--- config.mk ---
export PLATFORM = ihp-sg13g2
export DESIGN_NAME = ex_stage
export DESIGN_NICKNAME = d
export VERILOG_FILES = /design/src/rtl/riscv_pkg.sv /design/src/rtl/muldiv_iter.sv /design/src/rtl/ex_stage.sv
export SDC_FILE = /design/constraint.sdc
export NUM_CORES = 2
export LEC_CHECK = 0
export BUFFER_PORTS_ARGS = -buffer_cell sg13g2_buf_2
export CORE_MARGIN = 24
export CORE_UTILIZATION = 55
export CTS_CLUSTER_DIAMETER = 50
export DETAILED_ROUTE_END_ITERATION = 16
export PLACE_DENSITY = 0.76
export SLEW_MARGIN = 40
export SYNTH_ARGS = -nofsm -noshare
export SYNTH_HDL_FRONTEND = slang
export SYNTH_SLANG_ARGS = --single-unit
--- constraint.sdc ---
create_clock -name clk -period 3.7 [get_ports clk]
set_clock_uncertainty 0.05 [all_clocks]
set_input_delay 0.555 -clock clk [delete_from_list [all_inputs] [get_ports clk]]
set_output_delay 0.555 -clock clk [all_outputs]
set_load 0.05 [all_outputs]
--- src/rtl/riscv_pkg.sv ---
// Shared types for the RV32IM execute stage: operation encodings, forwarding
// selects and the iterative mul/div engine state.
package riscv_pkg;

  localparam int XLEN = 32;

  typedef enum logic [4:0] {
    OP_ADD, OP_SUB, OP_SLL, OP_SLT, OP_SLTU, OP_XOR, OP_SRL, OP_SRA, OP_OR, OP_AND,
    OP_MUL, OP_MULH, OP_MULHSU, OP_MULHU, OP_DIV, OP_DIVU, OP_REM, OP_REMU
  } ex_op_t;

  localparam logic [1:0] FWD_NONE = 2'b00;
  localparam logic [1:0] FWD_WB   = 2'b01;
  localparam logic [1:0] FWD_MEM  = 2'b10;

  typedef enum logic { MD_IDLE, MD_BUSY } md_state_t;

  function automatic logic is_md_op(input ex_op_t op);
    return op inside {OP_MUL, OP_MULH, OP_MULHSU, OP_MULHU,
                      OP_DIV, OP_DIVU, OP_REM, OP_REMU};
  endfunction

endpackage

--- src/rtl/muldiv_iter.sv ---
// Iterative RV32M engine: shift-add multiply / restoring divide on operand
// magnitudes, one step per cycle, with the sign fix-up folded into the last step.
module muldiv_iter #(
  parameter int XLEN     = riscv_pkg::XLEN,
  parameter int MD_STEPS = riscv_pkg::XLEN
) (
  input  logic              clk,
  input  logic              rst,
  input  logic              flush,
  input  logic              start,
  input  riscv_pkg::ex_op_t op,
  input  logic [XLEN-1:0]   a,
  input  logic [XLEN-1:0]   b,
  output logic              busy,
  output logic              done,
  output logic [XLEN-1:0]   result
);
  import riscv_pkg::*;

  localparam int CW = $clog2(MD_STEPS);
  localparam logic [CW-1:0] LAST = CW'(MD_STEPS - 1);

  md_state_t         state, state_next;
  logic [CW-1:0]     count;
  logic [2*XLEN-1:0] acc, acc_next, prod_fix;
  logic [XLEN-1:0]   opnd, a_mag, b_mag, sel;
  logic              is_div, want_high, want_rem, neg_res;
  logic              a_signed, b_signed, a_neg, b_neg, st_div, st_high, st_rem;
  logic [XLEN:0]     mul_sum, div_shift, div_diff;

  always_comb begin
    a_signed = 1'b0;
    b_signed = 1'b0;
    st_div   = 1'b0;
    st_high  = 1'b0;
    st_rem   = 1'b0;
    case (op)
      OP_MULH:   begin a_signed = 1'b1; b_signed = 1'b1; st_high = 1'b1; end
      OP_MULHSU: begin a_signed = 1'b1; st_high = 1'b1; end
      OP_MULHU:  st_high = 1'b1;
      OP_DIV:    begin a_signed = 1'b1; b_signed = 1'b1; st_div = 1'b1; end
      OP_DIVU:   st_div = 1'b1;
      OP_REM:    begin a_signed = 1'b1; b_signed = 1'b1; st_div = 1'b1; st_rem = 1'b1; end
      OP_REMU:   begin st_div = 1'b1; st_rem = 1'b1; end
      default:   ;
    endcase
    a_neg = a_signed && a[XLEN-1];
    b_neg = b_signed && b[XLEN-1];
    a_mag = a_neg ? -a : a;
    b_mag = b_neg ? -b : b;
  end

  always_ff @(posedge clk) begin
    if (rst) state <= MD_IDLE;
    else     state <= state_next;
  end

  always_comb begin
    state_next = state;
    case (state)
      MD_IDLE: if (start && !flush) state_next = MD_BUSY;
      MD_BUSY: if (flush || count == LAST) state_next = MD_IDLE;
      default: state_next = MD_IDLE;
    endcase
  end

  always_comb begin
    busy = (state == MD_BUSY);
    done = (state == MD_BUSY) && (count == LAST);
  end

  // Multiply keeps the multiplier in acc's low half; divide keeps the dividend there.
  always_ff @(posedge clk) begin
    if (rst) begin
      count     <= '0;
      acc       <= '0;
      opnd      <= '0;
      is_div    <= 1'b0;
      want_high <= 1'b0;
      want_rem  <= 1'b0;
      neg_res   <= 1'b0;
    end else if (flush) begin
      count <= '0;
    end else if (start && state == MD_IDLE) begin
      count     <= '0;
      is_div    <= st_div;
      want_high <= st_high;
      want_rem  <= st_rem;
      neg_res   <= st_rem ? a_neg : (a_neg ^ b_neg);
      acc       <= {{XLEN{1'b0}}, st_div ? a_mag : b_mag};
      opnd      <= st_div ? b_mag : a_mag;
    end else if (state == MD_BUSY) begin
      count <= count + 1'b1;
      acc   <= acc_next;
    end
  end

  always_comb begin
    mul_sum   = {1'b0, acc[2*XLEN-1:XLEN]} + (acc[0] ? {1'b0, opnd} : '0);
    div_shift = acc[2*XLEN-1:XLEN-1];
    div_diff  = div_shift - {1'b0, opnd};
    if (is_div) begin
      if (div_diff[XLEN]) acc_next = {div_shift[XLEN-1:0], acc[XLEN-2:0], 1'b0};
      else                acc_next = {div_diff[XLEN-1:0], acc[XLEN-2:0], 1'b1};
    end else begin
      acc_next = {mul_sum, acc[XLEN-1:1]};
    end
  end

  always_comb begin
    prod_fix = neg_res ? -acc_next : acc_next;
    sel      = want_rem ? acc_next[2*XLEN-1:XLEN] : acc_next[XLEN-1:0];
    if (is_div)         result = neg_res ? -sel : sel;
    else if (want_high) result = prod_fix[2*XLEN-1:XLEN];
    else                result = prod_fix[XLEN-1:0];
  end

endmodule

--- src/rtl/ex_stage.sv ---
// RISC-V execute stage: bypass muxes, single-cycle ALU, iterative M-extension
// engine and a valid/ready output register feeding EX/MEM.
module ex_stage #(
  parameter int XLEN     = 32,
  parameter int MD_STEPS = 32
) (
  input  logic            clk,
  input  logic            rst,
  input  logic            flush,
  input  logic            in_valid,
  output logic            in_ready,
  input  logic [4:0]      in_op,
  input  logic [XLEN-1:0] in_rs1_data,
  input  logic [XLEN-1:0] in_rs2_data,
  input  logic [XLEN-1:0] in_imm,
  input  logic            in_alu_src_b,
  input  logic [4:0]      in_rd_addr,
  input  logic            in_reg_write,
  input  logic            in_mem_write,
  input  logic [1:0]      forward_a,
  input  logic [1:0]      forward_b,
  input  logic [XLEN-1:0] ex_mem_fwd_data,
  input  logic [XLEN-1:0] mem_wb_fwd_data,
  output logic            out_valid,
  input  logic            out_ready,
  output logic [XLEN-1:0] out_result,
  output logic [XLEN-1:0] out_store_data,
  output logic [4:0]      out_rd_addr,
  output logic            out_reg_write,
  output logic            out_mem_write
);
  import riscv_pkg::*;

  localparam int SHW = $clog2(XLEN);

  ex_op_t          op;
  logic [XLEN-1:0] op_a, rs2_fwd, op_b, imm_result, md_result;
  logic [XLEN-1:0] pend_store;
  logic [4:0]      pend_rd;
  logic            pend_rw, pend_mw;
  logic            accept, div_family, div_zero, div_ovf, md_start, md_busy, md_done;

  function automatic logic [XLEN-1:0] fwd_mux(input logic [1:0] sel, input logic [XLEN-1:0] rf,
                                               input logic [XLEN-1:0] mem, input logic [XLEN-1:0] wb);
    case (sel)
      FWD_MEM: return mem;
      FWD_WB:  return wb;
      default: return rf;
    endcase
  endfunction

  assign op       = ex_op_t'(in_op);
  assign op_a     = fwd_mux(forward_a, in_rs1_data, ex_mem_fwd_data, mem_wb_fwd_data);
  assign rs2_fwd  = fwd_mux(forward_b, in_rs2_data, ex_mem_fwd_data, mem_wb_fwd_data);
  assign op_b     = in_alu_src_b ? in_imm : rs2_fwd;
  assign in_ready = !rst && !md_busy && (!out_valid || out_ready) && !flush;
  assign accept   = in_valid && in_ready;

  // Divide-by-zero and signed overflow finish in one cycle without the engine.
  assign div_family = op inside {OP_DIV, OP_DIVU, OP_REM, OP_REMU};
  assign div_zero   = div_family && (op_b == '0);
  assign div_ovf    = (op == OP_DIV || op == OP_REM) &&
                      (op_a == {1'b1, {(XLEN-1){1'b0}}}) && (op_b == '1);
  assign md_start   = accept && is_md_op(op) && !div_zero && !div_ovf;

  always_comb begin
    imm_result = '0;
    case (op)
      OP_ADD:  imm_result = op_a + op_b;
      OP_SUB:  imm_result = op_a - op_b;
      OP_SLL:  imm_result = op_a << op_b[SHW-1:0];
      OP_SLT:  imm_result = {{(XLEN-1){1'b0}}, $signed(op_a) < $signed(op_b)};
      OP_SLTU: imm_result = {{(XLEN-1){1'b0}}, op_a < op_b};
      OP_XOR:  imm_result = op_a ^ op_b;
      OP_SRL:  imm_result = op_a >> op_b[SHW-1:0];
      OP_SRA:  imm_result = $unsigned($signed(op_a) >>> op_b[SHW-1:0]);
      OP_OR:   imm_result = op_a | op_b;
      OP_AND:  imm_result = op_a & op_b;
      OP_DIV, OP_DIVU: imm_result = div_zero ? '1 : op_a;
      OP_REM, OP_REMU: imm_result = div_zero ? op_a : '0;
      default: imm_result = '0;
    endcase
  end

  muldiv_iter #(.XLEN(XLEN), .MD_STEPS(MD_STEPS)) u_muldiv (
    .clk    (clk),
    .rst    (rst),
    .flush  (flush),
    .start  (md_start),
    .op     (op),
    .a      (op_a),
    .b      (op_b),
    .busy   (md_busy),
    .done   (md_done),
    .result (md_result)
  );

  always_ff @(posedge clk) begin
    if (rst) begin
      pend_store <= '0;
      pend_rd    <= '0;
      pend_rw    <= 1'b0;
      pend_mw    <= 1'b0;
    end else if (md_start) begin
      pend_store <= rs2_fwd;
      pend_rd    <= in_rd_addr;
      pend_rw    <= in_reg_write;
      pend_mw    <= in_mem_write;
    end
  end

  // Flush outranks both engine completion and a fresh single-cycle result.
  always_ff @(posedge clk) begin
    if (rst) begin
      out_valid      <= 1'b0;
      out_result     <= '0;
      out_store_data <= '0;
      out_rd_addr    <= '0;
      out_reg_write  <= 1'b0;
      out_mem_write  <= 1'b0;
    end else if (flush) begin
      out_valid <= 1'b0;
    end else if (md_done) begin
      out_valid      <= 1'b1;
      out_result     <= md_result;
      out_store_data <= pend_store;
      out_rd_addr    <= pend_rd;
      out_reg_write  <= pend_rw;
      out_mem_write  <= pend_mw;
    end else if (accept && !md_start) begin
      out_valid      <= 1'b1;
      out_result     <= imm_result;
      out_store_data <= rs2_fwd;
      out_rd_addr    <= in_rd_addr;
      out_reg_write  <= in_reg_write;
      out_mem_write  <= in_mem_write;
    end else if (out_valid && out_ready) begin
      out_valid <= 1'b0;
    end
  end

endmodule

Word-level counts from Yosys, hierarchy flattened:

Cells that the tools add are included.

* register bits after elaboration: 217
* input port bits: 182
* word-level logic and storage cells: 149

* reductions and logical operators: 45
* $add $sub $neg: 9
* mux-type cells: 42
* equality and inequality tests: 24
* bitwise operators: 6
* shift-type cells: 3
* order comparisons: 2

Operators by type and width (count)
* $mux W32: 16
* $pmux W32 S12: 1
* $mux W64: 5
* $pmux W32 S2: 2
* $neg A32 Y32: 3
* $eq A32 B32 Y1 const B: 2
* $lt A32 B32 Y1: 2
* $neg A64 Y64: 1
* $eq A5 B4 Y1 const B: 8
* $add A32 B33 Y33: 1
* $sub A33 B32 Y33: 1
* $add A32 B32 Y32: 1
* $and A32 B32 Y32: 1
* $logic_not A32 Y1: 1
* $or A32 B32 Y32: 1
* $shl A32 B5 Y32: 1
* $shr A32 B5 Y32: 1
* $sshr A32 B5 Y32: 1
* $sub A32 B32 Y32: 1
* $xor A32 B32 Y32: 1
* $eq A5 B3 Y1 const B: 4
* $logic_and A1 B1 Y1: 17
* $eq A5 B5 Y1 const B: 3
* $mux W1: 15
* other kinds (20): 41

Depth between registers and ports, before layout:

* word-level depth: 12
* gate-level depth with buffers: 33

Modules after synthesis:

Synthesis repeated with hierarchy kept, for this count alone.

* cells, all modules: 5368
* area total of the unflattened synthesis: 60906.3 µm²

Modules (own cells, without submodules)
* muldiv_iter: times used 1, seq. area each 5192.8 µm², area each 31119.6 µm², cells each 2757
* ex_stage: times used 1, seq. area each 5437.8 µm², area each 29786.7 µm², cells each 2611

Worst setup path before layout:

Ideal clock, no wire load.

* path type: input-to-reg
* start: input forward_b[0]
* end: register out_result[12]
* buffers on the path: 11
* data arrival time: 3669 ps
* stages on the path: 31
* setup slack: -144 ps
* setup time: 125 ps
* path through: buf_4 -> buf_4 -> mux2_1 -> mux2_1 -> buf_1 -> a21o_1 -> buf_1 -> a21oi_1 -> and4_1 -> buf_1 -> and4_1 -> buf_2 -> and4_1 -> buf_1 -> and4_1 -> buf_1 -> and4_1 -> buf_1 -> nand3_1 -> nor2_1 -> nand3_1 -> nand3_1 -> o21ai_1 -> o21ai_1 -> a21oi_1 -> nor2_1 -> buf_4 -> buf_8 -> o21ai_1 -> o21ai_1 -> nor2b_1

* cells in the longest elaborated chain, start to end: 12
* elaborated cells on any way between the ends: 29

Ends and longest elaborated chain
* from (decl): line ex_stage.sv:21 `input logic [1:0] forward_b,`
* $eq A2 B1 Y1 / $eq A2 B2 Y1 (equally long branches): line ex_stage.sv:45 `case (sel)`
* $pmux W32 S2 (*): line ex_stage.sv:45
* $mux W32 (*): line ex_stage.sv:55 `assign op_b = in_alu_src_b ? in_imm : rs2_fwd;`
* parallel branches: the longest is 9 deep, another holds $sub A32 B32 Y32
* to (signal assigned): line ex_stage.sv:125 `out_result <= md_result;`
* to (signal assigned): line ex_stage.sv:132 `out_result <= imm_result;`
* to (decl): line ex_stage.sv:26 `output logic [XLEN-1:0] out_result,`

Mark *: on every way between the ends. The select of a mux whose other input is x is not followed.
A chain may end at the register's enable or synchronous reset.

Worst setup path in the final report:

* start: register u_muldiv.opnd[0]
* end: register out_result[31]

* cells in the longest elaborated chain, start to end: 8
* elaborated cells on any way between the ends: 13

Ends and longest elaborated chain
* from (decl): line muldiv_iter.sv:26 `logic [XLEN-1:0] opnd, a_mag, b_mag, sel;`
* from (signal assigned): line muldiv_iter.sv:91 `opnd <= st_div ? b_mag : a_mag;`
* $sub A33 B32 Y33 / $mux W32 (equally long branches): line muldiv_iter.sv:101, muldiv_iter.sv:99
* $mux W64 / $add A32 B33 Y33 (equally long branches): line muldiv_iter.sv:103, muldiv_iter.sv:99
* $mux W64 (*): line muldiv_iter.sv:102 `if (is_div) begin`
* $neg A64 Y64 / $mux W32 (equally long branches): line muldiv_iter.sv:111, muldiv_iter.sv:112
* $mux W64 / $neg A32 Y32 (equally long branches): line muldiv_iter.sv:111, muldiv_iter.sv:113
* $mux W32, on equally long branches: line muldiv_iter.sv:114, muldiv_iter.sv:113
* $mux W32 (*): line muldiv_iter.sv:113 `if (is_div) result = neg_res ? -sel : sel;`
* $mux W32 (*): line ex_stage.sv:123 `end else if (md_done) begin`

Every way passes the cells marked *; elsewhere a longest branch is shown, timed or not.

==> results.cfg <==
[run_status]
status = finished, violations left
violations = setup timing

[critical_path]
max_stage_delay_ps = 250
cp_data_arrival_time_ps = 4070
crit_fanout = 4
crit_slowest_cell = a221oi_1
endpoint_kind = flip-flop
crit_required_ps = 3810
start_kind = flip-flop
rr_endpoint = out_result[31]
r2r-start = u_muldiv.opnd[0]
r2r_slack_ps = -260
rr_worst_depth = 26
path_class = reg -> reg

[floorplan]
core_sq_um = 107500
nWellTaps = 0
dieArea_sq_um = 143500
pin_count = 255
die_w_microns = 378.8
rows = 86
initial_core_util_pct = 55.99
dieHeight_microns = 378.8

[logic_synthesis]
synth_area_sq_um = 60200
ys_ff_latch = 217
postSynthAreaPerCell_sq_um = 11.08
synth_warnings = 1
seq_area_frac_synth_pct = 17.66
netlist_instances = 5435
dominantRegCellSynth = dfrbpq_1
ys_types = 40

[drt]
ant_nets = 0
route.vias.total = 45202
vias_per_cell = 6.681
drt-total-wl_microns = 194700
dr_wl_metal4_microns = 28450
metal3_length_microns = 81700
wl_metal2_microns = 83100
route.detailed.drc = 0
first_pass_iters = 5
drtIter0Drc = 4301
wl_per_cell_microns = 28.77

[timing]
setup_ws_ps = -257.6
fin_crit_sh_pct = 107.0
rsz0062_at_grt = yes
holdWs_ps = 244.9
setup_viol = 23
drv_fanout = 0
slew_violations = 0
worst_slew_pin_slew_ps = 591.7
relSlewSlack_pct = 76.40
hold_violations = 0
min_period_ps = 3958
max_freq_mhz = 252.7

[min_path]
min_from = out_result[24]
whs_path_depth = 2
hold_end = out_result[24]
min_path_type = reg -> reg

[power_and_ir_drop]
power.share.clock_pct = 33.0
p_switching_w = 0.002845
seqPwrFrac_pct = 34.0
swShare_pct = 29.75
p_leak_nw = 2535
combPwrFrac_pct = 33.1
p_int_w = 0.006716
worst_ir_drop_vdd_mv = 7.955
powerDensity_nw_per_um2 = 130.0

[final_layout]
fillCellCount = 5686
n_antenna_cell = 0
fin_nets = 6923
syn_to_final_growth_pct = 22.17
fin_area_sq_um = 73540
drive_above_1_share_pct = 10.15
seqCellArea_sq_um = 10640
multi_input_area_sq_um = 42880

[clock_tree]
htreeDepth = 3
cts_tree = built
insertion_delay_ps = 280
cts_made_buffers = 47
cts.path.max_buffers = 3
cts_root_buf = buf_16
clkSinkCount = 217
clkTransAtPathRegs_ps = 20

[placement]
pre_cts_ws_ps = -487.3
placed_area_sq_um = 69480
finalWeightedCongestion = 0.6591
dp_hpwl_microns = 161800
io_buffer_count = 254

[grt]
grt_pass1_wl_microns = 286000
use_metal2_pct = 40.37
grt_pass1_vias = 41084
grtUsagemetal4_pct = 2.883
busiest_layer = Metal2
grt_usage_pct = 16.83
grt_max_degree = 9
antenna_found_initial = 0
grt.overflow.total = 0
grtUsagemetal3_pct = 25.64

[flow_run]
max_cap_violations = 0
==> through the flow <==
stage | total power, W | util (%) | setup TNS, ps | cells
after floorplan | 0.005205 | - | 0 | 5651
after global placement | 0.006127 | 64.60 | -51750 | 6590
after detailed placement | 0.006191 | 64.63 | -58000 | 6593
after CTS | 0.009367 | 67.71 | -31.67 | 6724
after global routing | 0.009863 | 68.41 | -11750 | 6766
final | 0.009563 | 68.41 | -2578 | 6766
==> Yosys cell counts, types with 128 or more instances <==
| cell | instances | area, sq um |
|---|---|---|
| mux2_1 | 199 | 3611 |
| a221oi_1 | 128 | 1858 |
| nand3_1 | 240 | 2177 |
| dfrbpq_1 | 217 | 10630 |
| nor2_1 | 585 | 4246 |
| nand2b_1 | 150 | 1361 |
| buf_1 | 534 | 3876 |
| o21ai_1 | 624 | 5661 |
| nand2_1 | 779 | 5654 |
| a21oi_1 | 570 | 5171 |
| buf_2 | 130 | 1179 |
| xnor2_1 | 212 | 3077 |
==> worst max-delay path: cells and delay by family (launching register included) <==
kind / cells / cell delay [ps]
AOI/OAI and AO/OA: 10 / 1380
and+or+nand+nor: 7 / 1180
buffers and inverters: 6 / 640
xor gates and xnor gates: 2 / 220
DFF: 1 / 190
muxes: 1 / 190
==> power groups by stage <==
stage | Sequential, W | Clock [W] | Combinational, W
floorplan | 0.00329 | 0 | 0.00191
global placement | 0.00327 | 0 | 0.00286
detailed placement | 0.00327 | 0 | 0.00292
CTS | 0.00325 | 0.00314 | 0.00297
global route | 0.00325 | 0.00324 | 0.00337
finish | 0.00325 | 0.00315 | 0.00316
==> sequential cells by signal, summed over array words and instances (netlist names), 5 cells and up <==
register,cells
out_rd_addr,5
out_result,32
out_store_data,32
pend_rd,5
pend_store,32
u_muldiv.acc,64
u_muldiv.count,5
u_muldiv.opnd,32
==> kinds of logic (layout without fill, tap and decap cells) <==
kind of cell,after synthesis,in the layout,share of synthesized area (%)
xor+xnor,272,272,6.559
other cells,1,217,0.01206
mux,200,200,6.062
flops,217,217,17.66
buf+inv,847,1962,11.58
compound gates,1536,1536,25.24
simple gates,2362,2362,32.88
==> routing by layer <==
layer	up-vias	part of all wire [%]
Metal5	-	0.72
Metal2	20351	43
Metal3	3576	42
Metal1	21101	-
Metal4	174	15
==> cell type report <==
class	instances	area share (%)
Tie cell	217	2.141
Timing Repair Buffer	1777	20.64
Inverter	111	0.8265
Clock inverter	13	0.1258
Sequential cell	217	14.47
Clock buffer	61	3.496
Multi-Input combinational cell	4370	58.31
==> layout by cell type, fill, tap and decap left out, types with 8 or more instances in the layout <==
master    instances
a221oi_1        128
nand2_1         773
a21oi_2          10
nor4_2           21
buf_4            48
buf_2           429
buf_16           60
nor2_2           12
and2_1          118
buf_1          1240
nand3b_1         17
nor2b_1          52
a22oi_1         117
tiehi           217
inv_2             8
xor2_1           60
a21oi_1         562
inv_1           114
a21o_1           94
nand3_1         240
buf_8            61
or2_1            70
or3_1            32
nor3_1          119
nor2_1          574
or4_1            10
dfrbpq_1        212
nor2b_2          10
o21ai_1         624
nand2b_1        148
mux2_1          198
and4_1           21
and3_1           38
xnor2_1         212
nor4_1           45
nand4_1          43
==> how the worst max path moves through the flow <==
stage | from | endpoint | slack [ps] | depth (start not counted)
floorplan | u_muldiv.opnd[1] | out_result[31] | 2 | 31
global placement | forward_a[0] | out_result[16] | -470 | 25
detailed placement | forward_b[0] | out_result[16] | -490 | 25
CTS | u_muldiv.acc[48] | out_result[29] | -20 | 25
global route | u_muldiv.opnd[0] | out_result[29] | -360 | 26
finish | u_muldiv.opnd[0] | out_result[31] | -260 | 26
==> timing repair <==
item                                   CTS  global route
setup buffers                           60            50
pin swaps                               52            90
resized for setup                       41            85
hold buffers                             0             0
endpoints found under the hold margin    0             0
setup endpoints to repair               45           205
cloned                                   0             0
No activity file was read; power rests on OpenSTA's default activity.
